This run uses the ASAP7 PDK with modified .lib files. The gates' delay, capacitance and power values were changed, so the results differ from those of the original ASAP7. The other PDK files (.lef, .gds, wire RC) are unchanged.

$ cat config.mk
export PLATFORM = asap7
export DESIGN_NAME = jpeg_pixel_sink
export DESIGN_NICKNAME = d
export VERILOG_FILES = /design/src/rtl/jpeg_pixel_sink.sv
export SDC_FILE = /design/constraint.sdc
export NUM_CORES = 1
export LEC_CHECK = 0
export ABC_AREA = 1
export BUFFER_PORTS_ARGS = -buffer_cell BUFx2_ASAP7_75t_R
export CORE_MARGIN = 1.2
export CORE_UTILIZATION = 51
export CORNER = TC
export DETAILED_ROUTE_END_ITERATION = 12
export GPL_TIMING_DRIVEN = 0
export HOLD_SLACK_MARGIN = 3.0
export PLACE_DENSITY_LB_ADDON = 0.1
export SLEW_MARGIN = 5
export SYNTH_ARGS = -nofsm -noshare
export SYNTH_HDL_FRONTEND = slang
export SYNTH_SLANG_ARGS = --single-unit
export TC_NLDM_LIB_FILES = /design/modified/asap7sc7p5t_AO_RVT_TT_nldm_211120.lib /design/modified/asap7sc7p5t_INVBUF_RVT_TT_nldm_220122.lib /design/modified/asap7sc7p5t_OA_RVT_TT_nldm_211120.lib /design/modified/asap7sc7p5t_SIMPLE_RVT_TT_nldm_211120.lib /design/modified/asap7sc7p5t_SEQ_RVT_TT_nldm_220123.lib
$ cat constraint.sdc
# times in ps, capacitances in fF
create_clock -name clk -period 294 [get_ports clk]
set_input_delay 44.1 -clock clk [delete_from_list [all_inputs] [get_ports clk]]
set_output_delay 44.1 -clock clk [all_outputs]
set_load 2 [all_outputs]
$ cat src/rtl/jpeg_pixel_sink.sv
// jpeg_pixel_sink: receives MCU-ordered pixels from the decoder, maps each one to
// a raster frame-buffer address, converts RGB888 to RGB444 and issues registered
// frame-buffer writes that stall on fb_ready. A frame ends after the last pixel
// of the bottom-right MCU has been written, signalled by a one-cycle frame_done.
// Optional build macro: JPEG_PIXEL_SINK_ROUND_EN selects rounded (saturating)
// colour nibbles instead of plain truncation.
module jpeg_pixel_sink #(
    parameter int FB_W          = 32,
    parameter int FB_H          = 32,
    parameter int FB_ADDR_WIDTH = 10
) (
    input  logic                     clk,
    input  logic                     rst,
    input  logic                     co_en,
    input  logic                     co_411,
    input  logic [12:0]              co_mcu_w,
    input  logic [12:0]              co_mcu_h,
    input  logic                     bo_we,
    input  logic                     bo_begin,
    input  logic                     bo_end,
    input  logic [7:0]               bo_r,
    input  logic [7:0]               bo_g,
    input  logic [7:0]               bo_b,
    input  logic [7:0]               bo_adr,
    input  logic [12:0]              bo_x_mcu,
    input  logic [12:0]              bo_y_mcu,
    output logic                     bi_next,
    input  logic                     fb_ready,
    output logic                     fb_we,
    output logic [FB_ADDR_WIDTH-1:0] fb_addr,
    output logic [11:0]              fb_data,
    output logic                     busy,
    output logic                     frame_done,
    output logic                     err,
    output logic [19:0]              pix_cnt
);

    typedef enum logic [1:0] {
        IDLE   = 2'd0,
        ACTIVE = 2'd1,
        DRAIN  = 2'd2,
        DONE   = 2'd3
    } state_t;

    state_t                   state_r;
    logic                     cfg_411_r;
    logic [12:0]              mcu_w_r;
    logic [12:0]              mcu_h_r;
    logic                     fb_we_r;
    logic [FB_ADDR_WIDTH-1:0] fb_addr_r;
    logic [11:0]              fb_data_r;
    logic                     busy_r;
    logic                     frame_done_r;
    logic                     err_r;
    logic [19:0]              pix_cnt_r;

    logic [16:0]              x_s;
    logic [16:0]              y_s;
    logic [7:0]               last_adr_s;
    logic                     adr_bad_s;
    logic                     range_bad_s;
    logic                     begin_bad_s;
    logic                     end_bad_s;
    logic                     beat_err_s;
    logic                     clip_s;
    logic                     bi_next_s;
    logic                     accept_s;
    logic                     load_s;
    logic                     drain_s;
    logic                     last_s;
    logic [FB_ADDR_WIDTH-1:0] pix_addr_s;
    logic [11:0]              pix_data_s;

`ifdef JPEG_PIXEL_SINK_ROUND_EN
    // Round a channel to 4 bits: (c+8)>>4 evaluated in 9 bits, saturated at 15.
    function automatic logic [3:0] round_nibble(input logic [7:0] c);
        logic [4:0] q;
        q = 5'(({1'b0, c} + 9'd8) >> 4);
        if (q > 5'd15) begin
            round_nibble = 4'hF;
        end else begin
            round_nibble = q[3:0];
        end
    endfunction
`else
    // Truncation discards the low colour bits by design.
    logic unused_bits_s;
    assign unused_bits_s = ^{bo_r[3:0], bo_g[3:0], bo_b[3:0]};
`endif

    // Decode the offered beat: raster position, legality, clipping and handshake.
    always_comb begin
        x_s        = 17'd0;
        y_s        = 17'd0;
        last_adr_s = 8'd63;
        adr_bad_s  = 1'b0;
        if (cfg_411_r) begin
            x_s        = {bo_x_mcu, 4'd0} + {13'd0, bo_adr[3:0]};
            y_s        = {bo_y_mcu, 4'd0} + {13'd0, bo_adr[7:4]};
            last_adr_s = 8'd255;
            adr_bad_s  = 1'b0;
        end else begin
            x_s        = {1'b0, bo_x_mcu, 3'd0} + {14'd0, bo_adr[2:0]};
            y_s        = {1'b0, bo_y_mcu, 3'd0} + {14'd0, bo_adr[5:3]};
            last_adr_s = 8'd63;
            adr_bad_s  = (bo_adr > 8'd63);
        end
        range_bad_s = (bo_x_mcu >= mcu_w_r) || (bo_y_mcu >= mcu_h_r);
        begin_bad_s = bo_begin && (bo_adr != 8'd0);
        end_bad_s   = bo_end && (bo_adr != last_adr_s);
        beat_err_s  = adr_bad_s || range_bad_s || begin_bad_s || end_bad_s;
        clip_s      = (32'(x_s) >= 32'(FB_W)) || (32'(y_s) >= 32'(FB_H));
        pix_addr_s  = FB_ADDR_WIDTH'(32'(y_s) * 32'(FB_W) + 32'(x_s));
`ifdef JPEG_PIXEL_SINK_ROUND_EN
        pix_data_s  = {round_nibble(bo_r), round_nibble(bo_g), round_nibble(bo_b)};
`else
        pix_data_s  = {bo_r[7:4], bo_g[7:4], bo_b[7:4]};
`endif
        bi_next_s   = (state_r == ACTIVE) && (!fb_we_r || fb_ready);
        accept_s    = bo_we && bi_next_s;
        load_s      = accept_s && !beat_err_s && !clip_s;
        drain_s     = fb_we_r && fb_ready;
        last_s      = accept_s && bo_end &&
                      (bo_x_mcu == (mcu_w_r - 13'd1)) &&
                      (bo_y_mcu == (mcu_h_r - 13'd1));
    end

    // Frame FSM together with the one-entry write register, pixel counter and sticky error.
    always_ff @(posedge clk) begin
        if (rst) begin
            state_r      <= IDLE;
            cfg_411_r    <= 1'b0;
            mcu_w_r      <= 13'd0;
            mcu_h_r      <= 13'd0;
            fb_we_r      <= 1'b0;
            fb_addr_r    <= {FB_ADDR_WIDTH{1'b0}};
            fb_data_r    <= 12'd0;
            busy_r       <= 1'b0;
            frame_done_r <= 1'b0;
            err_r        <= 1'b0;
            pix_cnt_r    <= 20'd0;
        end else begin
            if (load_s) begin
                fb_we_r   <= 1'b1;
                fb_addr_r <= pix_addr_s;
                fb_data_r <= pix_data_s;
            end else if (drain_s) begin
                fb_we_r   <= 1'b0;
            end
            if (drain_s) begin
                pix_cnt_r <= pix_cnt_r + 20'd1;
            end
            if (accept_s && beat_err_s) begin
                err_r <= 1'b1;
            end
            frame_done_r <= 1'b0;
            case (state_r)
                IDLE: begin
                    if (co_en) begin
                        cfg_411_r <= co_411;
                        mcu_w_r   <= co_mcu_w;
                        mcu_h_r   <= co_mcu_h;
                        if ((co_mcu_w == 13'd0) || (co_mcu_h == 13'd0)) begin
                            err_r <= 1'b1;
                        end else begin
                            state_r   <= ACTIVE;
                            busy_r    <= 1'b1;
                            pix_cnt_r <= 20'd0;
                        end
                    end
                end
                ACTIVE: begin
                    if (last_s) begin
                        state_r <= DRAIN;
                    end
                end
                DRAIN: begin
                    // The final pixel may still sit in a stalled register.
                    if (!fb_we_r || drain_s) begin
                        state_r      <= DONE;
                        frame_done_r <= 1'b1;
                    end
                end
                DONE: begin
                    state_r <= IDLE;
                    busy_r  <= 1'b0;
                end
                default: begin
                    state_r <= IDLE;
                    busy_r  <= 1'b0;
                end
            endcase
        end
    end

    assign bi_next    = bi_next_s;
    assign fb_we      = fb_we_r;
    assign fb_addr    = fb_addr_r;
    assign fb_data    = fb_data_r;
    assign busy       = busy_r;
    assign frame_done = frame_done_r;
    assign err        = err_r;
    assign pix_cnt    = pix_cnt_r;

endmodule

$ cat asap7_excerpts/config.mk
# Excerpt of asap7/config.mk
# A value set with ?= is a default, which the design's own settings replace.
export DONT_USE_CELLS          = *x1p*_ASAP7* *xp*_ASAP7*
export DONT_USE_CELLS          += SDF* ICG*
export PLACE_DENSITY ?= 0.60
export MIN_ROUTING_LAYER       ?= M2
export MIN_CLK_ROUTING_LAYER   ?= M4
export MAX_ROUTING_LAYER       ?= M7
$ cat asap7_excerpts/tech.lef
# Excerpt of asap7/lef/asap7_tech_1x_201209.lef
LAYER M2
  TYPE ROUTING ;
  DIRECTION HORIZONTAL ;
  WIDTH 0.018 ;
  PITCH 0.045 0.036 ;
END M2
LAYER M3
  TYPE ROUTING ;
  DIRECTION VERTICAL ;
  PITCH 0.036 ;
  WIDTH 0.018 ;
END M3
LAYER M4
  TYPE ROUTING ;
  DIRECTION HORIZONTAL ;
  PITCH 0.048 ;
  WIDTH 0.024 ;
END M4
LAYER M5
  TYPE ROUTING ;
  DIRECTION VERTICAL ;
  PITCH 0.048 ;
  WIDTH 0.024 ;
END M5
LAYER M6
  TYPE ROUTING ;
  DIRECTION HORIZONTAL ;
  PITCH 0.064 ;
  WIDTH 0.032 ;
END M6
LAYER M7
  TYPE ROUTING ;
  DIRECTION VERTICAL ;
  PITCH 0.064 ;
  WIDTH 0.032 ;
  TYPE ROUTING ;
  DIRECTION VERTICAL ;
END M7
# Excerpt of asap7/lef/asap7sc7p5t_28_R_1x_220121a.lef
SITE asap7sc7p5t
  CLASS CORE ;
  SIZE 0.054 BY 0.270 ;
END asap7sc7p5t
$ cat asap7_excerpts/setRC.tcl
# Excerpt of asap7/setRC.tcl
# Resistance in kohm and capacitance in fF, per um of wire. Final timing uses extracted values instead.
set_layer_rc -layer M2 -resistance 4.62311E-02 -capacitance 1.84542E-01
set_layer_rc -layer M3 -resistance 3.63251E-02 -capacitance 1.53955E-01
set_layer_rc -layer M4 -resistance 2.03083E-02 -capacitance 1.89434E-01
set_layer_rc -layer M5 -resistance 1.93005E-02 -capacitance 1.71593E-01
set_layer_rc -layer M6 -resistance 1.18619E-02 -capacitance 1.76146E-01
set_layer_rc -layer M7 -resistance 1.25311E-02 -capacitance 1.47030E-01
set_wire_rc -signal -resistance 3.23151E-02 -capacitance 1.73323E-01
set_wire_rc -clock -resistance 5.13971E-02 -capacitance 1.44549E-01
$ cat asap7_excerpts/modified/cells.lib
/* modified .lib (not the original values) */
/* Excerpt of the modified library that the flow read. It holds, for a selection of cell families,
   the type with the most total area after synthesis of run 1. It also covers part of the worst
   setup path after synthesis of run 1. Delay tables are given for some arcs of that path, cut to
   the rows and columns near its slews and loads. Where several tables fit an arc's edges, the
   slowest sets its delay; tables that set no delay on this path are left out. Further tables are
   examples, with their first few index points only. Units and nominal conditions, the same in each
   file, are given once. Other cells, attributes and tables are omitted. */
/* /design/modified/asap7sc7p5t_AO_RVT_TT_nldm_211120.lib (modified) */
library (asap7sc7p5t_AO_RVT_TT_nldm_211120) {
  delay_model : table_lookup;
  capacitive_load_unit (1,ff);
  leakage_power_unit : "1pW";
  time_unit : "1ps";
  voltage_unit : "1V";
  input_threshold_pct_fall : 50;
  input_threshold_pct_rise : 50;
  nom_voltage : 0.7;
  output_threshold_pct_fall : 50;
  output_threshold_pct_rise : 50;
  slew_lower_threshold_pct_fall : 10;
  slew_lower_threshold_pct_rise : 10;
  slew_upper_threshold_pct_fall : 90;
  slew_upper_threshold_pct_rise : 90;
  lu_table_template (delay_template_7x7_x1) {
    variable_1 : input_net_transition;
    variable_2 : total_output_net_capacitance;
  }
  power_lut_template (power_template_7x7_x1) {
    variable_1 : input_transition_time;
    variable_2 : total_output_net_capacitance;
  }
  cell (AOI211x1_ASAP7_75t_R) {
    area : 0.17496;
    pin (Y) {
      direction : output;
      function : "(!A1 * !B * !C) + (!A2 * !B * !C)";
      timing () {
        related_pin : "A2";
        timing_sense : negative_unate;
        timing_type : combinational;
        cell_rise (delay_template_7x7_x1) {
          index_1 ("5, 10");
          index_2 ("0.72, 1.44");
          values ( \
            "11.2775, 14.9002", \
            "12.2787, 15.941" \
          );
        }
      }
    }
    pin (A1) {
      direction : input;
      capacitance : 0.714576;
    }
    pin (A2) {
      direction : input;
      capacitance : 0.7874;
    }
    pin (B) {
      direction : input;
      capacitance : 0.766185;
    }
    pin (C) {
      direction : input;
      capacitance : 0.838845;
    }
  }
  cell (AOI21x1_ASAP7_75t_R) {
    area : 0.11664;
    leakage_power () {
      value : 87.6017;
    }
    pin (Y) {
      direction : output;
      function : "(!A1 * !B) + (!A2 * !B)";
      internal_power () {
        related_pin : "B";
        when : "(!A1 * !A2)";
        rise_power (power_template_7x7_x1) {
          index_1 ("5, 10, 20");
          index_2 ("0.36, 0.72");
          values ( \
            "0.327218, 0.332309", \
            "0.319806, 0.326139", \
            "0.319469, 0.31939" \
          );
        }
      }
    }
    pin (A1) {
      direction : input;
      capacitance : 0.967892;
    }
    pin (A2) {
      direction : input;
      capacitance : 0.838061;
    }
    pin (B) {
      direction : input;
      capacitance : 0.986902;
    }
  }
}
/* /design/modified/asap7sc7p5t_INVBUF_RVT_TT_nldm_220122.lib (modified) */
library (asap7sc7p5t_INVBUF_RVT_TT_nldm_211120) {
  lu_table_template (delay_template_7x7_x1) {
    variable_1 : input_net_transition;
    variable_2 : total_output_net_capacitance;
  }
  power_lut_template (power_template_7x7_x1) {
    variable_1 : input_transition_time;
    variable_2 : total_output_net_capacitance;
  }
  cell (BUFx2_ASAP7_75t_R) {
    area : 0.0729;
    leakage_power () {
      value : 98.2267;
    }
    pin (Y) {
      direction : output;
      function : "A";
    }
    pin (A) {
      direction : input;
      capacitance : 0.55565;
    }
  }
  cell (BUFx6f_ASAP7_75t_R) {
    area : 0.1458;
    pin (Y) {
      direction : output;
      function : "A";
      timing () {
        related_pin : "A";
        timing_sense : positive_unate;
        timing_type : combinational;
        cell_fall (delay_template_7x7_x1) {
          index_1 ("20, 40, 80");
          index_2 ("2.88, 5.76, 11.52");
          values ( \
            "17.8587, 19.7223, 22.8872", \
            "22.9099, 24.8659, 28.1408", \
            "29.8859, 32.0152, 35.4267" \
          );
        }
      }
    }
    pin (A) {
      direction : input;
      capacitance : 1.25098;
    }
  }
  cell (INVx1_ASAP7_75t_R) {
    area : 0.04374;
    leakage_power () {
      value : 54.2283;
    }
    pin (Y) {
      direction : output;
      function : "!A";
      timing () {
        related_pin : "A";
        timing_sense : negative_unate;
        timing_type : combinational;
        cell_fall (delay_template_7x7_x1) {
          index_1 ("20, 40");
          index_2 ("0.72, 1.44, 2.88");
          values ( \
            "11.8241, 15.6479, 21.53", \
            "15.5247, 20.8524, 28.7623" \
          );
        }
      }
      internal_power () {
        related_pin : "A";
        rise_power (power_template_7x7_x1) {
          index_1 ("5, 10, 20");
          index_2 ("0.72, 1.44");
          values ( \
            "0.145891, 0.149708", \
            "0.139484, 0.143086", \
            "0.137238, 0.139514" \
          );
        }
      }
    }
    pin (A) {
      direction : input;
      capacitance : 0.489743;
    }
  }
}
/* /design/modified/asap7sc7p5t_OA_RVT_TT_nldm_211120.lib (modified) */
library (asap7sc7p5t_OA_RVT_TT_nldm_211120) {
  lu_table_template (delay_template_7x7_x1) {
    variable_1 : input_net_transition;
    variable_2 : total_output_net_capacitance;
  }
  cell (OAI21x1_ASAP7_75t_R) {
    area : 0.11664;
    leakage_power () {
      value : 154.094;
    }
    pin (Y) {
      direction : output;
      function : "(!A1 * !A2) + (!B)";
      timing () {
        related_pin : "B";
        timing_sense : negative_unate;
        timing_type : combinational;
        when : "(!A1 * A2)";
        cell_fall (delay_template_7x7_x1) {
          index_1 ("10, 20, 40, 80");
          index_2 ("1.44, 2.88");
          values ( \
            "9.62483, 13.0425", \
            "12.1551, 15.6921", \
            "15.7492, 20.3006", \
            "20.5256, 26.7157" \
          );
        }
      }
    }
    pin (A1) {
      direction : input;
      capacitance : 1.14577;
    }
    pin (A2) {
      direction : input;
      capacitance : 0.981072;
    }
    pin (B) {
      direction : input;
      capacitance : 1.28821;
    }
  }
}
/* /design/modified/asap7sc7p5t_SIMPLE_RVT_TT_nldm_211120.lib (modified) */
library (asap7sc7p5t_SIMPLE_RVT_TT_nldm_211120) {
  lu_table_template (delay_template_7x7_x1) {
    variable_1 : input_net_transition;
    variable_2 : total_output_net_capacitance;
  }
  cell (AND2x2_ASAP7_75t_R) {
    area : 0.08748;
    pin (Y) {
      direction : output;
      function : "(A * B)";
      timing () {
        related_pin : "A";
        timing_sense : positive_unate;
        timing_type : combinational;
        cell_fall (delay_template_7x7_x1) {
          index_1 ("10, 20");
          index_2 ("1.44, 2.88");
          values ( \
            "19.118, 21.9593", \
            "22.3692, 25.1077" \
          );
        }
      }
    }
    pin (A) {
      direction : input;
      capacitance : 0.468826;
    }
    pin (B) {
      direction : input;
      capacitance : 0.510532;
    }
  }
  cell (AND3x1_ASAP7_75t_R) {
    area : 0.08748;
    leakage_power () {
      value : 88.6688;
    }
    pin (Y) {
      direction : output;
      function : "(A * B * C)";
    }
    pin (A) {
      direction : input;
      capacitance : 0.572062;
    }
    pin (B) {
      direction : input;
      capacitance : 0.536425;
    }
    pin (C) {
      direction : input;
      capacitance : 0.535721;
    }
  }
  cell (FAx1_ASAP7_75t_R) {
    area : 0.20412;
    leakage_power () {
      value : 167.629;
    }
    pin (CON) {
      direction : output;
      function : "(!A * !B) + (!A * !CI) + (!B * !CI)";
      timing () {
        related_pin : "CI";
        timing_sense : negative_unate;
        timing_type : combinational;
        when : "(!A * B)";
        cell_rise (delay_template_7x7_x1) {
          index_1 ("5, 10, 20, 40");
          index_2 ("0.72, 1.44");
          values ( \
            "19.641, 25.8203", \
            "21.2766, 27.4303", \
            "24.4757, 30.7218", \
            "31.2517, 37.7189" \
          );
        }
      }
    }
    pin (SN) {
      direction : output;
      function : "(A * B * !CI) + (A * !B * CI) + (!A * B * CI) + (!A * !B * !CI)";
    }
    pin (A) {
      direction : input;
      capacitance : 1.71734;
    }
    pin (B) {
      direction : input;
      capacitance : 1.87691;
    }
    pin (CI) {
      direction : input;
      capacitance : 1.40479;
    }
  }
  cell (NAND2x1_ASAP7_75t_R) {
    area : 0.08748;
    leakage_power () {
      value : 93.0602;
    }
    pin (Y) {
      direction : output;
      function : "(!A) + (!B)";
      timing () {
        related_pin : "A";
        timing_sense : negative_unate;
        timing_type : combinational;
        cell_rise (delay_template_7x7_x1) {
          index_1 ("5, 10, 20");
          index_2 ("0.72, 1.44");
          values ( \
            "12.7638, 16.4098", \
            "14.8738, 18.6394", \
            "19.3734, 23.068" \
          );
        }
      }
    }
    pin (A) {
      direction : input;
      capacitance : 0.910968;
    }
    pin (B) {
      direction : input;
      capacitance : 0.911105;
    }
  }
  cell (NOR2x1_ASAP7_75t_R) {
    area : 0.08748;
    leakage_power () {
      value : 46.7758;
    }
    pin (Y) {
      direction : output;
      function : "(!A * !B)";
      timing () {
        related_pin : "A";
        timing_sense : negative_unate;
        timing_type : combinational;
        cell_rise (delay_template_7x7_x1) {
          index_1 ("5, 10, 20");
          index_2 ("0.72, 1.44");
          values ( \
            "11.3003, 14.7164", \
            "13.1311, 16.5741", \
            "16.0377, 19.869" \
          );
        }
      }
    }
    pin (A) {
      direction : input;
      capacitance : 0.871183;
    }
    pin (B) {
      direction : input;
      capacitance : 0.884947;
    }
  }
  cell (OR3x1_ASAP7_75t_R) {
    area : 0.08748;
    leakage_power () {
      value : 88.9079;
    }
    pin (Y) {
      direction : output;
      function : "(A) + (B) + (C)";
      timing () {
        related_pin : "A";
        timing_sense : positive_unate;
        timing_type : combinational;
        cell_rise (delay_template_7x7_x1) {
          index_1 ("5, 10, 20");
          index_2 ("0.72, 1.44");
          values ( \
            "16.3648, 20.1289", \
            "18.4259, 22.1829", \
            "21.9621, 25.7283" \
          );
        }
      }
    }
    pin (A) {
      direction : input;
      capacitance : 0.467292;
    }
    pin (B) {
      direction : input;
      capacitance : 0.436919;
    }
    pin (C) {
      direction : input;
      capacitance : 0.437145;
    }
  }
  cell (XOR2x2_ASAP7_75t_R) {
    area : 0.16038;
    leakage_power () {
      value : 126.826;
    }
    pin (Y) {
      direction : output;
      function : "(A * !B) + (!A * B)";
      timing () {
        related_pin : "A";
        timing_sense : positive_unate;
        timing_type : combinational;
        when : "!B";
        cell_fall (delay_template_7x7_x1) {
          index_1 ("5, 10");
          index_2 ("1.44, 2.88");
          values ( \
            "19.8937, 22.6513", \
            "20.9486, 23.7027" \
          );
        }
      }
    }
    pin (A) {
      direction : input;
      capacitance : 0.801128;
    }
    pin (B) {
      direction : input;
      capacitance : 0.845667;
    }
  }
}
/* /design/modified/asap7sc7p5t_SEQ_RVT_TT_nldm_220123.lib (modified) */
library (asap7sc7p5t_SEQ_RVT_TT_nldm_220123) {
  lu_table_template (delay_template_7x7) {
    variable_1 : input_net_transition;
    variable_2 : total_output_net_capacitance;
  }
  power_lut_template (passive_power_template_7x1) {
    variable_1 : input_transition_time;
  }
  cell (DFFHQNx1_ASAP7_75t_R) {
    area : 0.2916;
    leakage_power () {
      value : 147.032;
    }
    pin (QN) {
      direction : output;
      function : "IQN";
      timing () {
        related_pin : "CLK";
        timing_sense : non_unate;
        timing_type : rising_edge;
        cell_fall (delay_template_7x7) {
          index_1 ("5, 10");
          index_2 ("2.88, 5.76, 11.52, 23.04");
          values ( \
            "45.3876, 54.9558, 70.8422, 100.219", \
            "46.726, 56.2945, 72.177, 101.568" \
          );
        }
      }
    }
    pin (CLK) {
      direction : input;
      capacitance : 0.375041;
      internal_power () {
        when : "(!D * !QN)";
        fall_power (passive_power_template_7x1) {
          index_1 ("5, 10, 20");
          values ( \
            "0.579575, 0.576109, 0.570151" \
          );
        }
      }
    }
    pin (D) {
      direction : input;
      capacitance : 0.441469;
    }
    ff (IQN,IQNN) {
      clocked_on : "CLK";
      next_state : "!D";
    }
  }
}
The following results are with the modified .lib, not the original.
# --- After elaboration in Yosys (flattened, before gate mapping) ---
# Index checks and enable logic that the tools add are counted.
classes:
  n_reduce_logical: 32
  bitwise: 1
  n_eq_ne: 10
  shift: 0
  multipliers: 0
  n_addsub: 8
  order_cmp: 5
  muxes: 23
  div: 0
op_table:
  columns: ["op", "n"]
  rows:
  - ["two-way mux 20 bit", 4]
  - ["adder 16 x 3 -> 17 bit", 2]
  - ["adder 17 x 4 -> 17 bit", 2]
  - ["greater-or-equal comparator 17 x 6 -> 1 bit (second input constant)", 2]
  - ["two-way mux 17 bit", 2]
  - ["equality test 13 bit", 2]
  - ["greater-or-equal comparator 13 bit", 2]
  - ["zero test 13 bit", 2]
  - ["subtractor 13 x 1 -> 13 bit (second input constant)", 2]
  - ["adder 20 x 1 -> 20 bit (second input constant)", 1]
  - ["logical AND 1 bit", 11]
  - ["adder 10 bit", 1]
  - ["two-way mux 1 bit", 10]
  - ["> comparator 8 x 6 -> 1 bit (second input constant)", 1]
  - ["logical OR 1 bit", 8]
  - ["two-way mux 2 bit", 4]
  - ["two-way mux 8 bit", 1]
  - ["inequality test 2 bit (second input constant)", 4]
  - ["inequality test 8 bit", 1]
  - ["one-hot mux 2 bit (4 select lines)", 1]
  - ["nonzero test 8 bit", 1]
  - ["equality test 2 bit (second input constant)", 2]
  - ["AND reduction 4 bit", 1]
  - ["nonzero test 2 bit", 2]
  - ["8 further kinds", 10]
word_totals:
  n_memories: 0
  reg_bits: 75
  wordCells: 90
  latch_bits: 0
  romBits: 0
  ramBits: 0

# --- Depth between registers and ports, before layout ---
# Gate-level depths: netlist of run 1.
depth:
  ltp_word: 10
  mapped_depth: 12

# --- Least setup slack after synthesis of run 1 ---
# Ideal clock, no wire load.
synth_path:
  path_type: "reg2reg"
  start: "register cfg_411_r"
  end: "register fb_addr_r[9] (netlist: fb_addr[9])"
  stages_incl_launch_ff: 13
  slack_ps: -28.5
  path_buffers: 1
  arrival_ps: 306.1
  cell_sequence: "DFFHQNx1 BUFx6f NAND2x1 OAI21x1 AND2x2 FAx1 INVx1 FAx1 INVx1 FAx1 XNOR2x2 XOR2x2 AOI211x1"
synth_via:
  elab_chain_cells: 7
  word_cells_on_any_way: 17
  cone_classes: "add/sub (1); order compare (2); eq/ne (1); mux (4); reduce/logical (9)"
synth_rtl:
  columns: ["element", "line", "text"]
  rows:
  - ["from (decl)", "46", "logic cfg_411_r;"]
  - ["from (signal assigned)", "160", "cfg_411_r <= co_411;"]
  - ["parallel branches: the longest is 7 deep, another holds greater-or-equal comparator 17 x 6 -> 1 bit", null, null]
  - ["to (signal assigned)", "136", "fb_addr_r <= {FB_ADDR_WIDTH{1'b0}};"]
  - ["to (signal assigned)", "145", "fb_addr_r <= pix_addr_s;"]
  - ["to (decl)", "50", "logic [FB_ADDR_WIDTH-1:0] fb_addr_r;"]
# Parallel ways; which one is timed is not known.
# A chain may end at the register's enable or synchronous reset.

# --- Worst setup path after layout of run 1 ---
# Same ends and word-level chain as after synthesis.

# --- Cells and area after synthesis of run 1, for the excerpt's cell types ---
synth_cell_usage:
  columns: ["cell_type", "n", "area_um2"]
  rows:
  - ["DFFHQNx1", 75, 21.870]
  - ["AOI21x1", 58, 6.765]
  - ["AOI211x1", 28, 4.899]
  - ["INVx1", 111, 4.855]
  - ["AND3x1", 50, 4.374]
  - ["NOR2x1", 50, 4.374]
  - ["XOR2x2", 26, 4.170]
  - ["AND2x2", 44, 3.849]
  - ["NAND2x1", 40, 3.499]
  - ["OAI21x1", 28, 3.266]
  - ["BUFx2", 13, 0.948]
  - ["BUFx6f", 5, 0.729]
  - ["FAx1", 3, 0.612]
  - ["OR3x1", 3, 0.262]
  - ["types not in the excerpt (26)", 146, 16.213]
  - ["all cells", 680, 80.686]

# --- Worst setup path after synthesis of run 1, arc by arc ---
# Ideal clock, no wire load.
synth_path_start:
  path_type: "reg2reg"
  launch_clk_at_ps: 0.0
synth_arcs:
  columns: ["cell_type", "pins", "edge_in_out", "input_transition_ps", "load_cap_fF", "cell_delay_ps", "t_out_ps"]
  rows:
  - ["DFFHQNx1", "CLK to QN", "rise to fall", 0.0, 6.74, 56.3, 56.3]
  - ["BUFx6f", "A to Y", "fall to fall", 45.6, 9.22, 27.8, 84.2]
  - ["NAND2x1", "A to Y", "fall to rise", 13.7, 1.29, 19.5, 103.6]
  - ["OAI21x1", "B to Y", "rise to fall", 23.3, 2.17, 14.6, 118.3]
  - ["AND2x2", "A to Y", "fall to fall", 17.5, 1.40, 21.5, 139.8]
  - ["FAx1", "CI to CON", "fall to rise", 8.7, 0.49, 18.9, 158.7]
  - ["INVx1", "A to Y", "rise to fall", 32.7, 1.40, 18.7, 177.4]
  - ["FAx1", "CI to CON", "fall to rise", 20.3, 0.49, 22.6, 200.0]
  - ["INVx1", "A to Y", "rise to fall", 34.5, 1.40, 19.2, 219.1]
  - ["FAx1", "CI to CON", "fall to rise", 20.9, 0.84, 25.8, 245.0]
  - ["XNOR2x2", "A to Y", "rise to fall", 39.8, 0.80, 31.6, 276.5]
  - ["XOR2x2", "A to Y", "fall to fall", 7.6, 0.79, 19.2, 295.7]
  - ["AOI211x1", "A2 to Y", "fall to rise", 7.4, 0.44, 10.4, 306.1]
synth_path_end:
  arrival_ps: 306.1
  required_time_ps: 277.6
  slack_ps: -28.5

The following results are with the modified .lib, not the original.
==> results of run 1 <==
[cell families (layout without fill, tap and decap cells)]
logic type | count (synthesis) | count (layout) | synth area share
AND/OR/NAND/NOR | 218 | 218 | 0.2505
XOR/XNOR | 40 | 40 | 0.07951
buffers and inverters | 145 | 299 | 0.09595
adder cells (fa/ha/maj) | 7 | 7 | 0.01409
AO/OA/AOI/OAI | 195 | 195 | 0.2889
flip-flops | 75 | 75 | 0.2711
[registers in the layout, indices dropped and copies added (netlist names)]
register    flops
fb_addr        10
state_r         2
frame_done      1
mcu_h_r        13
fb_data        12
mcu_w_r        13
pix_cnt        20
fb_we           1
err             1
busy            1
cfg_411_r       1
[cells in the mapped netlist, drive strengths merged]
cell and instances:
BUF 26, MAJ 4, OR2 1, NAND2 43, XOR2 26, AOI21 58, AND3 52, AO22 1
AOI22 3, AOI221 1, AOI211 28, OA211 9, DFFHQN 75, NOR3 2, OA22 1, OR4 2
OAI21 28, AND4 14, AND2 45, INV 119, NOR2 52, AO31 1, AND5 3, NAND3 1
AO211 1, AO21 41, FA 3, OA21 23, OR3 3, XNOR2 14
[placed cells by master (no fill, tap or decap), types with 3 or more instances in the layout]
cell type / n
AND2x2: 43
AND3x1: 50
AND4x1: 13
AND5x1: 3
AO21x1: 40
AOI211x1: 28
AOI21x1: 58
AOI22x1: 3
BUFx2: 139
BUFx3: 13
BUFx4: 9
BUFx6f: 13
DFFHQNx1: 74
FAx1: 3
INVx1: 113
INVx2: 6
MAJx2: 4
NAND2x1: 39
NAND2x2: 4
NOR2x1: 50
OA211x2: 9
OA21x2: 23
OAI21x1: 28
OR3x1: 3
XNOR2x2: 14
XOR2x2: 26
[power groups by stage]
stage / registers (uW) / clock network, uW / logic (uW)
floorplan: 358 / 0 / 291
global route: 351 / 214 / 379
CTS: 350 / 205 / 363
finish: 350 / 203 / 365
detailed placement: 361 / 0 / 354
global placement: 361 / 0 / 350
[metrics by stage]
step           hold slack [ps]  utilization  TNS [ps]  area [um^2]  setup WS, ps
5_1_grt                  6.840       0.6151    -59.25        95.70        -35.98
4_1_cts                  8.432       0.6094    -48.33        94.81        -20.22
2_1_floorplan            43.09            -    -24.16        80.76        -24.16
6_report                 10.40       0.6151    -20.65        95.70        -20.65
3_5_place_dp             45.98       0.5953    -58.39        92.63        -38.84
3_3_place_gp             44.91       0.5953    -51.01        92.63        -35.27
[worst max-delay path, cell delays in order, from the launching register on]
cell      delay (ps)
DFFHQNx2          61
BUFx6f            21
AND2x2            17
AO21x1            25
FAx1              24
INVx1             22
FAx1              25
INVx1             20
FAx1              27
XNOR2x2           31
XOR2x2            24
AOI211x1          12
[worst max path at each step]
stage	from	end	slack [ps]
2_1_floorplan	cfg_411_r	fb_addr[9]	-24
3_3_place_gp	cfg_411_r	fb_addr[9]	-35
3_5_place_dp	cfg_411_r	fb_addr[9]	-39
4_1_cts	cfg_411_r	fb_addr[9]	-20
5_1_grt	cfg_411_r	fb_addr[9]	-36
6_report	cfg_411_r	fb_addr[9]	-21
[routing by layer]
layer  vias to the layer above  wire length (um)  GRT usage
M3                         321               871     0.1940
M6                           0                 4          0
M2                        3375               719     0.2189
M4                          85               149    0.03081
M7                           -                 0          0
M1                        2535                 -          -
M5                           3                93    0.03993
[area by class of cell]
type / instances / area (um^2)
Clock inverter: 5 / 0.3645
Clock buffer: 10 / 1.035
Multi-Input combinational cell: 460 / 51.19
Fill cell: 920 / 59.89
Buffer: 25 / 2.522
Sequential cell: 75 / 21.88
Inverter: 119 / 5.380
Timing Repair Buffer: 140 / 10.64
Tap cell: 92 / 2.683
[repair_timing]
| action | 4_1_cts | 5_1_grt |
|---|---|---|
| cloned | 0 | 3 |
| pin swaps | 9 | 5 |
| resized for setup | 4 | 14 |
| endpoints found under the setup margin | 2 | 23 |
| setup buffers | 8 | 3 |
==> run metrics, run 1 <==
Slew @ Worst Pin=93.51 ps; Synth Register Bits=75; Syn Inst Count=680; leakage power=0.06295 uW; Layout Skew=3.430 ps; Vias=6319; P_sw=275.6 uW; CP Max Fanout=6; CTS tree=built; Area Overhead vs Synth=18.61%; clk sink count=75; Die Ht=14.98 um; Rows=46; Total GRT Usage=0.09923; Routed WL=~1.8 mm; Cell Area, Synth=80.69 um^2; Starting Density=0.5186; total I/O pin count=139; Crit. End Element=register; required time at the worst-slack endpoint=342 ps; worst min-delay path startpoint=co_411; H-tree depth=3; outcome=finished, violations left; Register-to-Register Setup Slack=-21 ps; Reg-to-Reg Start=cfg_411_r; internal power=642.6 uW; Ant. Diodes=0; pwr/cell area=9595 nW/um^2; MaxCap Viol Count=0; Final Hold Fails=0; R2R depth=11; sequential area share after synthesis=0.2711; share of Yosys cell area claimed by the top area cell type=0.2711; combinational power share=0.398; RSZ-0062 raised after global routing=true; Final WS setup=-20.65 ps; Reg-to-Reg End=fb_addr[9]; routed wire length per instance=1.986 um; fin crit share=1.070; DRC Markers=0; post-layout power=918.3 uW; largest net degree at the start of global routing=13; Seq pwr share=0.381; ranking of synthesized cells by area=DFFHQNx1 (27%), AOI21x1 (8.4%), AOI211x1 (6.1%), INVx1 (6.0%), AND3x1 (5.4%); DP Cell Count=898; Worst-Skew Late Latency=between 50 and 60 ps; VDD IR max=2.627 mV; routed vias/inst=6.824; CORE AREA=~160 um^2; WHS Endpoint=cfg_411_r; Slew Viols, Final=0; Hold Buf Count CTS=0; initial DRC count=110; violated checks=negative setup slack; gr ovfl total=0; post-route ant nets=0; nets=between 900 and 1k; port bufs=126; switching fraction of total power=0.3001; max frequency=3178 MHz; drt first pass iters=4; share of cells above drive strength 1=0.3861; first-pass GRT wire length=between 2 and 3 mm; type of origin of the critical path=register; die area=224.3 um^2; Max-slew headroom=0.7078; cell taking the most area after synthesis=DFFHQNx1; Worst Path Arrival=363 ps; Clock power frac=0.221; clk slew on worst S/H paths=17 ps; Num CTS Buffers=9; Ys Warns=1; Crit Path Class=register to register; post-synthesis net count=roughly 780; Avg Inst Size Synth=~0.12 um^2; Die Wd=14.98 um; HP Class=input port to register; clk root buf=BUFx4; Max Root-Sink Buffers=2; Final setup viols=1; Final Non-Filler Cells=926; fin crit period=314.6 ps; Final HPWL DP=1.508 mm; GPL Wtd Cong=0.6031; vias in the first global route=between 6k and 7k; Hold Path Depth=2; library cells used by synthesis=40
Note: power is estimated with default switching activity, not from simulation.
==> run 2, diff against run 1 <==
--- a/config.mk
+++ b/config.mk
@@ -7,7 +7,8 @@
 export LEC_CHECK = 0
 export ABC_AREA = 1
 export BUFFER_PORTS_ARGS = -buffer_cell BUFx2_ASAP7_75t_R
-export CORE_MARGIN = 1.2
+export CORE_ASPECT_RATIO = 1.25
+export CORE_MARGIN = 2
 export CORE_UTILIZATION = 51
 export CORNER = TC
 export DETAILED_ROUTE_END_ITERATION = 12
The following results are with the modified .lib, not the original.
==> run 2 against run 1 <==
Via count down 1.3%. First-iteration DRC count up 37%. The run still ends with negative setup slack unresolved. Combinational power barely moved. Critical path depth up 1. Final cell count up 1.1%. Fmax decreased by 0.82%. Core utilization grew 0.69 points. Clock-buffer cell count shrank 1.
==> run metrics, run 2 (synthesis gave the netlist of run 1 again) <==
outcome=finished, violations left; violated checks=negative setup slack; CORE AREA=153.9 um^2 (-1.1%); Die Ht=18.06 um (+21%); H-tree depth=3 (unchanged); worst min-delay path startpoint=co_411; Rows=51 (+11%); type of origin of the critical path=register; DR WL M3=927 um (+6.4%); Register-to-Register Setup Slack=-23 ps (-3 ps); Final Non-Filler Cells=936 (+1.1%); leakage power=0.06226 uW (-1.1%); fin crit share=1.079 (+0.008851); drt first pass iters=2 (-2); Worst-Skew Late Latency=53 ps (about the same); clk root buf=BUFx4; CTS tree=built; post-route ant nets=0 (unchanged); Reg-to-Reg End=fb_addr[9]; VDD IR max=4.564 mV (+74%); GPL Wtd Cong=0.5875 (-2.6%); Max Root-Sink Buffers=2 (unchanged); Num CTS Buffers=9 (unchanged); crit path from=cfg_411_r; DRC Markers=0 (unchanged); Ant. Diodes=0 (unchanged); Worst Path Arrival=361 ps (-2 ps); Max-slew headroom=0.7054 (-0.002344); initial DRC count=151 (+37%); Clock power frac=0.215 (-0.006); vias in the first global route=5970 (-3.0%); Layout Skew=3.197 ps (-0.2333 ps); die area=275.5 um^2 (+23%); pwr/cell area=9518 nW/um^2 (-0.80%); CP Max Fanout=6 (unchanged); switching fraction of total power=0.3032 (+0.003084); Crit. End Element=register; max frequency=3152 MHz (-0.82%); M4 Usage GRT=0.03128 (+0.0004623); Seq pwr share=0.384 (+0.003); share of cells above drive strength 1=0.3861 (unchanged); combinational power share=0.401 (+0.003); fin crit period=317.2 ps (+2.602 ps); nets=925 (unchanged); most common cell after layout, fill and taps aside=BUFx2; Final HPWL DP=1.593 mm (+5.6%); Vias=6239 (-1.3%); Crit Path Class=register to register; required time at the worst-slack endpoint=338 ps (-4 ps); Starting Density=0.5242 (+0.005650); largest net degree at the start of global routing=13 (unchanged); Final setup viols=14 (+13); first-pass GRT wire length=2.970 mm (+3.1%); DP Cell Count=908 (+1.1%); WHS Endpoint=cfg_411_r; Area Overhead vs Synth=18.65% (about the same); Filler Cell Count=868 (-5.7%); HP Class=input port to register; clk slew on worst S/H paths=18 ps (about the same); Final Hold Fails=0 (unchanged); Reg-to-Reg Start=cfg_411_r; R2R depth=12 (+1); clk sink count=75 (unchanged); global routing usage on M3=0.1744 (-0.01957); routed wire length per instance=2.053 um (+3.4%); Total GRT Usage=0.08518 (-0.01405); total I/O pin count=139 (unchanged); Routed WL=1.922 mm (+4.5%); routed vias/inst=6.666 (-2.3%); internal power=634.8 uW (-1.2%); Hold Path Depth=2 (unchanged); gr ovfl total=0 (unchanged); P_sw=276.3 uW (+0.25%); grt peak-use layer=M3; M2 Use GR=0.1741 (-0.04483); most frequent cells in the layout=BUFx2 (141), INVx1 (113), DFFHQNx1 (74); Slew @ Worst Pin=94.26 ps (+0.7499 ps); MaxCap Viol Count=0 (unchanged); RSZ-0062 raised after global routing=true; Slew Viols, Final=0 (unchanged); Hold Buf Count CTS=0 (unchanged); final core occ=0.6220 (+0.006890); max reg flops=20 (unchanged); port bufs=126 (unchanged); Die Wd=15.25 um (+1.8%); WL M4=181 um (+21%); M2 WL=710 um (-1.3%); Final WS setup=-23.25 ps (-2.602 ps)
run 2: worst max-delay path, cell delays in order (launching register included):
cell	delay [ps]
DFFHQNx2	61
BUFx6f	22
NAND2x2	14
OAI21x1	11
AND2x2	20
FAx1	20
INVx1	21
FAx1	25
INVx1	20
FAx1	28
XNOR2x2	33
XOR2x2	20
AOI211x1	11
run 2: worst max path at each step:
stage               slack, ps  depth (start not counted)          to
floorplan                 -24                         12  fb_addr[9]
global placement          -42                         12  fb_addr[9]
detailed placement        -46                         12  fb_addr[9]
CTS                       -22                         12  fb_addr[9]
global route              -35                         12  fb_addr[9]
finish                    -23                         12  fb_addr[9]
run 2: area by class of cell:
| type | instances | area [um^2] | share of cell area |
|---|---|---|---|
| Tap cell | 102 | 2.974 | 0.03107 |
| Sequential cell | 75 | 21.88 | 0.2286 |
| Timing Repair Buffer | 139 | 10.44 | 0.1090 |
| Inverter | 119 | 5.380 | 0.05620 |
| Clock inverter | 6 | 0.4228 | 0.004417 |
| Buffer | 26 | 2.581 | 0.02696 |
| Clock buffer | 9 | 0.9185 | 0.009595 |
| Multi-Input combinational cell | 460 | 51.13 | 0.5341 |
run 2: per-stage QoR:
step | power, uW | instance area [um^2] | hold WS (ps) | setup TNS (ps) | worst slack [ps]
after floorplan | 648.3 | 80.76 | 43.09 | -24.16 | -24.16
after global placement | 711.1 | 92.92 | 44.45 | -82.23 | -42.37
after detailed placement | 714.3 | 92.92 | 44.96 | -90.33 | -45.96
after CTS | 911.9 | 95.53 | 8.058 | -38.99 | -22.42
after global routing | 939.5 | 95.73 | 5.524 | -301.5 | -34.79
final | 911.2 | 95.73 | 9.368 | -55.94 | -23.25
run 2: repair_timing:
action / in CTS / in global routing
setup buffers: 10 / 2
setup endpoints to repair: 14 / 23
cloned: 1 / 0
pin swaps: 6 / 1
resized for setup: 8 / 1
run 2: power groups by stage:
stage / clock [uW] / combinational (uW) / sequential, uW
final: 196 / 366 / 350
after global routing: 209 / 380 / 350
after CTS: 198 / 364 / 350
after detailed placement: 0 / 353 / 361
after global placement: 0 / 351 / 360
after floorplan: 0 / 291 / 358
run 2: metal layers:
layer,part of all wire,vias to the layer above
M7,0,-
M6,0,0
M5,0.053,0
M4,0.094,81
M3,0.48,305
M2,0.37,3318
M1,-,2535
==> run 3, diff against run 2 <==
--- a/config.mk
+++ b/config.mk
@@ -5,11 +5,10 @@
 export SDC_FILE = /design/constraint.sdc
 export NUM_CORES = 1
 export LEC_CHECK = 0
-export ABC_AREA = 1
 export BUFFER_PORTS_ARGS = -buffer_cell BUFx2_ASAP7_75t_R
 export CORE_ASPECT_RATIO = 1.25
 export CORE_MARGIN = 2
-export CORE_UTILIZATION = 51
+export CORE_UTILIZATION = 49
 export CORNER = TC
 export DETAILED_ROUTE_END_ITERATION = 12
 export GPL_TIMING_DRIVEN = 0
The following results are with the modified .lib, not the original.
==> run 3 against run 2 <==
Largest cell class unchanged. Via count fell by 6.2%. Area after synthesis fell by 15%. Core utilization grew 5.2 points. Fmax is 12% lower. Clock power grew 16%. Global-route usage grew 0.20 points. Flip-flop and latch count stayed put. Synthesized cell count shrank 19%. The flow still finishes with violations (negative setup slack).
==> run metrics, run 3 <==
outcome=finished, violations left; violated checks=negative setup slack; routed vias/inst=6.934 (+4.0%); fin crit share=1.220 (+0.1411); final core occ=0.6744 (+0.05240); post-place instance area=81.69 um^2 (-12%); Ant. Diodes=0 (unchanged); post-route ant nets=0 (unchanged); library cells used by synthesis=32 (-20%); Main synth FF type=DFFHQNx1; pwr/cell area=10090 nW/um^2 (+6.0%); largest net degree at the start of global routing=17 (+4); design area=92.03 um^2 (-3.9%); asr flop ratio synth=0 (unchanged); Die Ht=17.24 um (-4.6%); port bufs=124 (-1.6%); worst min-delay path startpoint=co_mcu_w[3]; Syn Inst Count=553 (-19%); max frequency=2788 MHz (-12%); total I/O pin count=139 (unchanged); Rows=48 (-5.9%); sequential area share after synthesis=0.3183 (+0.04722); Total GRT Usage=0.08721 (+0.002032); Cell Area, Synth=68.72 um^2 (-15%); post-layout power=928.9 uW (+1.9%); leakage power=0.07264 uW (+17%); Die Wd=14.59 um (-4.3%); Final WS setup=-64.72 ps (-41.47 ps); share of cells above drive strength 1=0.5508 (+0.1647); die area=251.5 um^2 (-8.7%); Crit. End Element=register; Final HPWL DP=1.431 mm (-10%); Starting Density=0.5035 (-0.02068); most frequent cells in the layout=BUFx2 (136), DFFHQNx1 (71), INVx1 (62); Max-slew headroom=0.7220 (+0.01659); DP Cell Count=773 (-15%); Worst-Skew Late Latency=57 ps (+4 ps); Slew Viols, Final=0 (unchanged); vias in the first global route=5499 (-7.9%); clk sink count=75 (unchanged); RSZ-0062 raised after global routing=true; ranking of synthesized cells by area=DFFHQNx1 (32%), OA211x2 (9.7%), NAND2x1 (7.9%), XOR2x2 (5.8%), XNOR2x2 (4.7%); first-pass GRT wire length=2.835 mm (-4.5%); most common cell after layout, fill and taps aside=BUFx2; synth cell count leaders=DFFHQNx1 (75), INVx1 (64), NAND2x1 (62), OA211x2 (57); HP Class=input port to register; gr ovfl total=0 (unchanged); fin crit period=358.7 ps (+41.47 ps); Crit Path Class=register to register; Area Overhead vs Synth=33.93%; Synth Register Bits=75 (unchanged); required time at the worst-slack endpoint=347 ps (+9 ps); Register-to-Register Setup Slack=-65 ps (-41 ps); worst hold slack=12.85 ps (+3.479 ps); clk slew on worst S/H paths=21 ps (+3 ps); Routed WL=1.844 mm (-4.1%); Max Root-Sink Buffers=2 (unchanged); post-synthesis net count=648 (-16%); WHS Endpoint=mcu_w_r[3]; Reg-to-Reg End=pix_cnt[19]; nets=838 (-9.4%); type of origin of the critical path=register; DRC Markers=0 (unchanged); Slew @ Worst Pin=88.95 ps (-5.309 ps); R2R depth=7 (-5); MaxCap Viol Count=0 (unchanged); top-count cell post-synth=DFFHQNx1; Ys Warns=1 (unchanged); Layout Skew=4.562 ps (+1.365 ps); CORE AREA=136.5 um^2 (-11%); cell taking the most area after synthesis=DFFHQNx1; CP Max Fanout=3 (-3); VDD IR max=4.747 mV (+4.0%); initial DRC count=169 (+12%); CTS tree=built; Hold Path Depth=2 (unchanged); routed wire length per instance=2.185 um (+6.4%); Vias=5852 (-6.2%); max reg flops=20 (unchanged); Final Hold Fails=0 (unchanged); Num CTS Buffers=9 (unchanged); Worst Path Arrival=412 ps (+51 ps); drt first pass iters=4 (+2); GPL Wtd Cong=0.5793 (-1.4%); Reg-to-Reg Start=pix_cnt[0]; H-tree depth=3 (unchanged); share of Yosys cell area claimed by the top area cell type=0.3183 (+0.04722); Final Non-Filler Cells=844 (-9.8%); Final setup viols=34 (+20); Avg Inst Size Synth=0.1243 um^2 (+4.7%); clk root buf=BUFx4
[run 3: cell count changes after synthesis, sizes merged, moves of 23 or more]
cell,previous run,this run
OAI21,28,5
OA211,9,57
INV,119,64
NOR2,52,14
AND3,52,27
AOI211,28,1
AOI21,58,7
[run 3: where the power goes]
| group | leakage (uW) | total, uW | internal (uW) | switching (uW) |
|---|---|---|---|---|
| logic | 0.0600 | 359 | 236 | 123 |
| clock network | 0.00189 | 227 | 111 | 115 |
| registers | 0.0108 | 343 | 326 | 17.5 |
[run 3: logic make-up (layout without fill, tap and decap cells)]
kind of cell	Yosys count	in the layout	share of synthesized area
AND/OR/NAND/NOR	218	218	0.2962
AO/OA/AOI/OAI	119	119	0.1978
flip-flops	75	75	0.3183
adder cells (fa/ha/maj)	4	4	0.01082
buffers and inverters	91	286	0.06938
XOR/XNOR	46	46	0.1076
[run 3: layer usage]
layer,up-vias,global-route usage,routed length [um]
M4,77,0.03090,164
M6,0,0,0
M2,3145,0.1798,676
M7,-,0,0
M1,2315,-,-
M3,313,0.1811,917
M5,2,0.03076,85
[run 3: repair_timing]
| action | CTS | global route |
|---|---|---|
| pin swaps | 29 | 24 |
| cloned | 5 | 0 |
| resized for setup | 52 | 9 |
| setup buffers | 35 | 16 |
| hold endpoints to repair | 1 | 0 |
| endpoints found under the setup margin | 35 | 35 |
| hold buffers | 1 | 0 |
[run 3: worst max-delay path: stages, from the launching register on]
cell and delay [ps]:
DFFHQNx1 45, OR3x1 40, OR5x1 54, OR5x1 56, OR5x1 71, OR4x1 56
XNOR2x1 19, AND2x2 16
[run 3: how the worst max path moves through the flow]
stage | end | startpoint | slack (ps) | cells after the start
6_report | pix_cnt[19] | pix_cnt[0] | -65 | 7
3_3_place_gp | pix_cnt[18] | pix_cnt[2] | -120 | 7
5_1_grt | pix_cnt[19] | pix_cnt[0] | -73 | 7
2_1_floorplan | pix_cnt[18] | pix_cnt[2] | -103 | 7
3_5_place_dp | pix_cnt[18] | pix_cnt[1] | -122 | 7
4_1_cts | pix_cnt[19] | pix_cnt[0] | -71 | 7
[run 3: per-stage QoR]
step	worst slack (ps)	setup TNS, ps
final	-64.72	-1424
after global routing	-73.10	-1664
after CTS	-70.64	-1428
after detailed placement	-122.1	-3404
after global placement	-120.2	-3370
after floorplan	-103.0	-1738
[run 3: cell type report]
class | count | area (um^2)
clock inverters | 7 | 1.458
well taps | 96 | 2.799
flip-flops and latches | 75 | 21.93
fillers | 750 | 44.44
clock buffers | 9 | 0.9185
multi-input cells | 387 | 43.39
plain buffers | 27 | 3.193
repair buffers | 179 | 15.50
inverters | 64 | 2.843
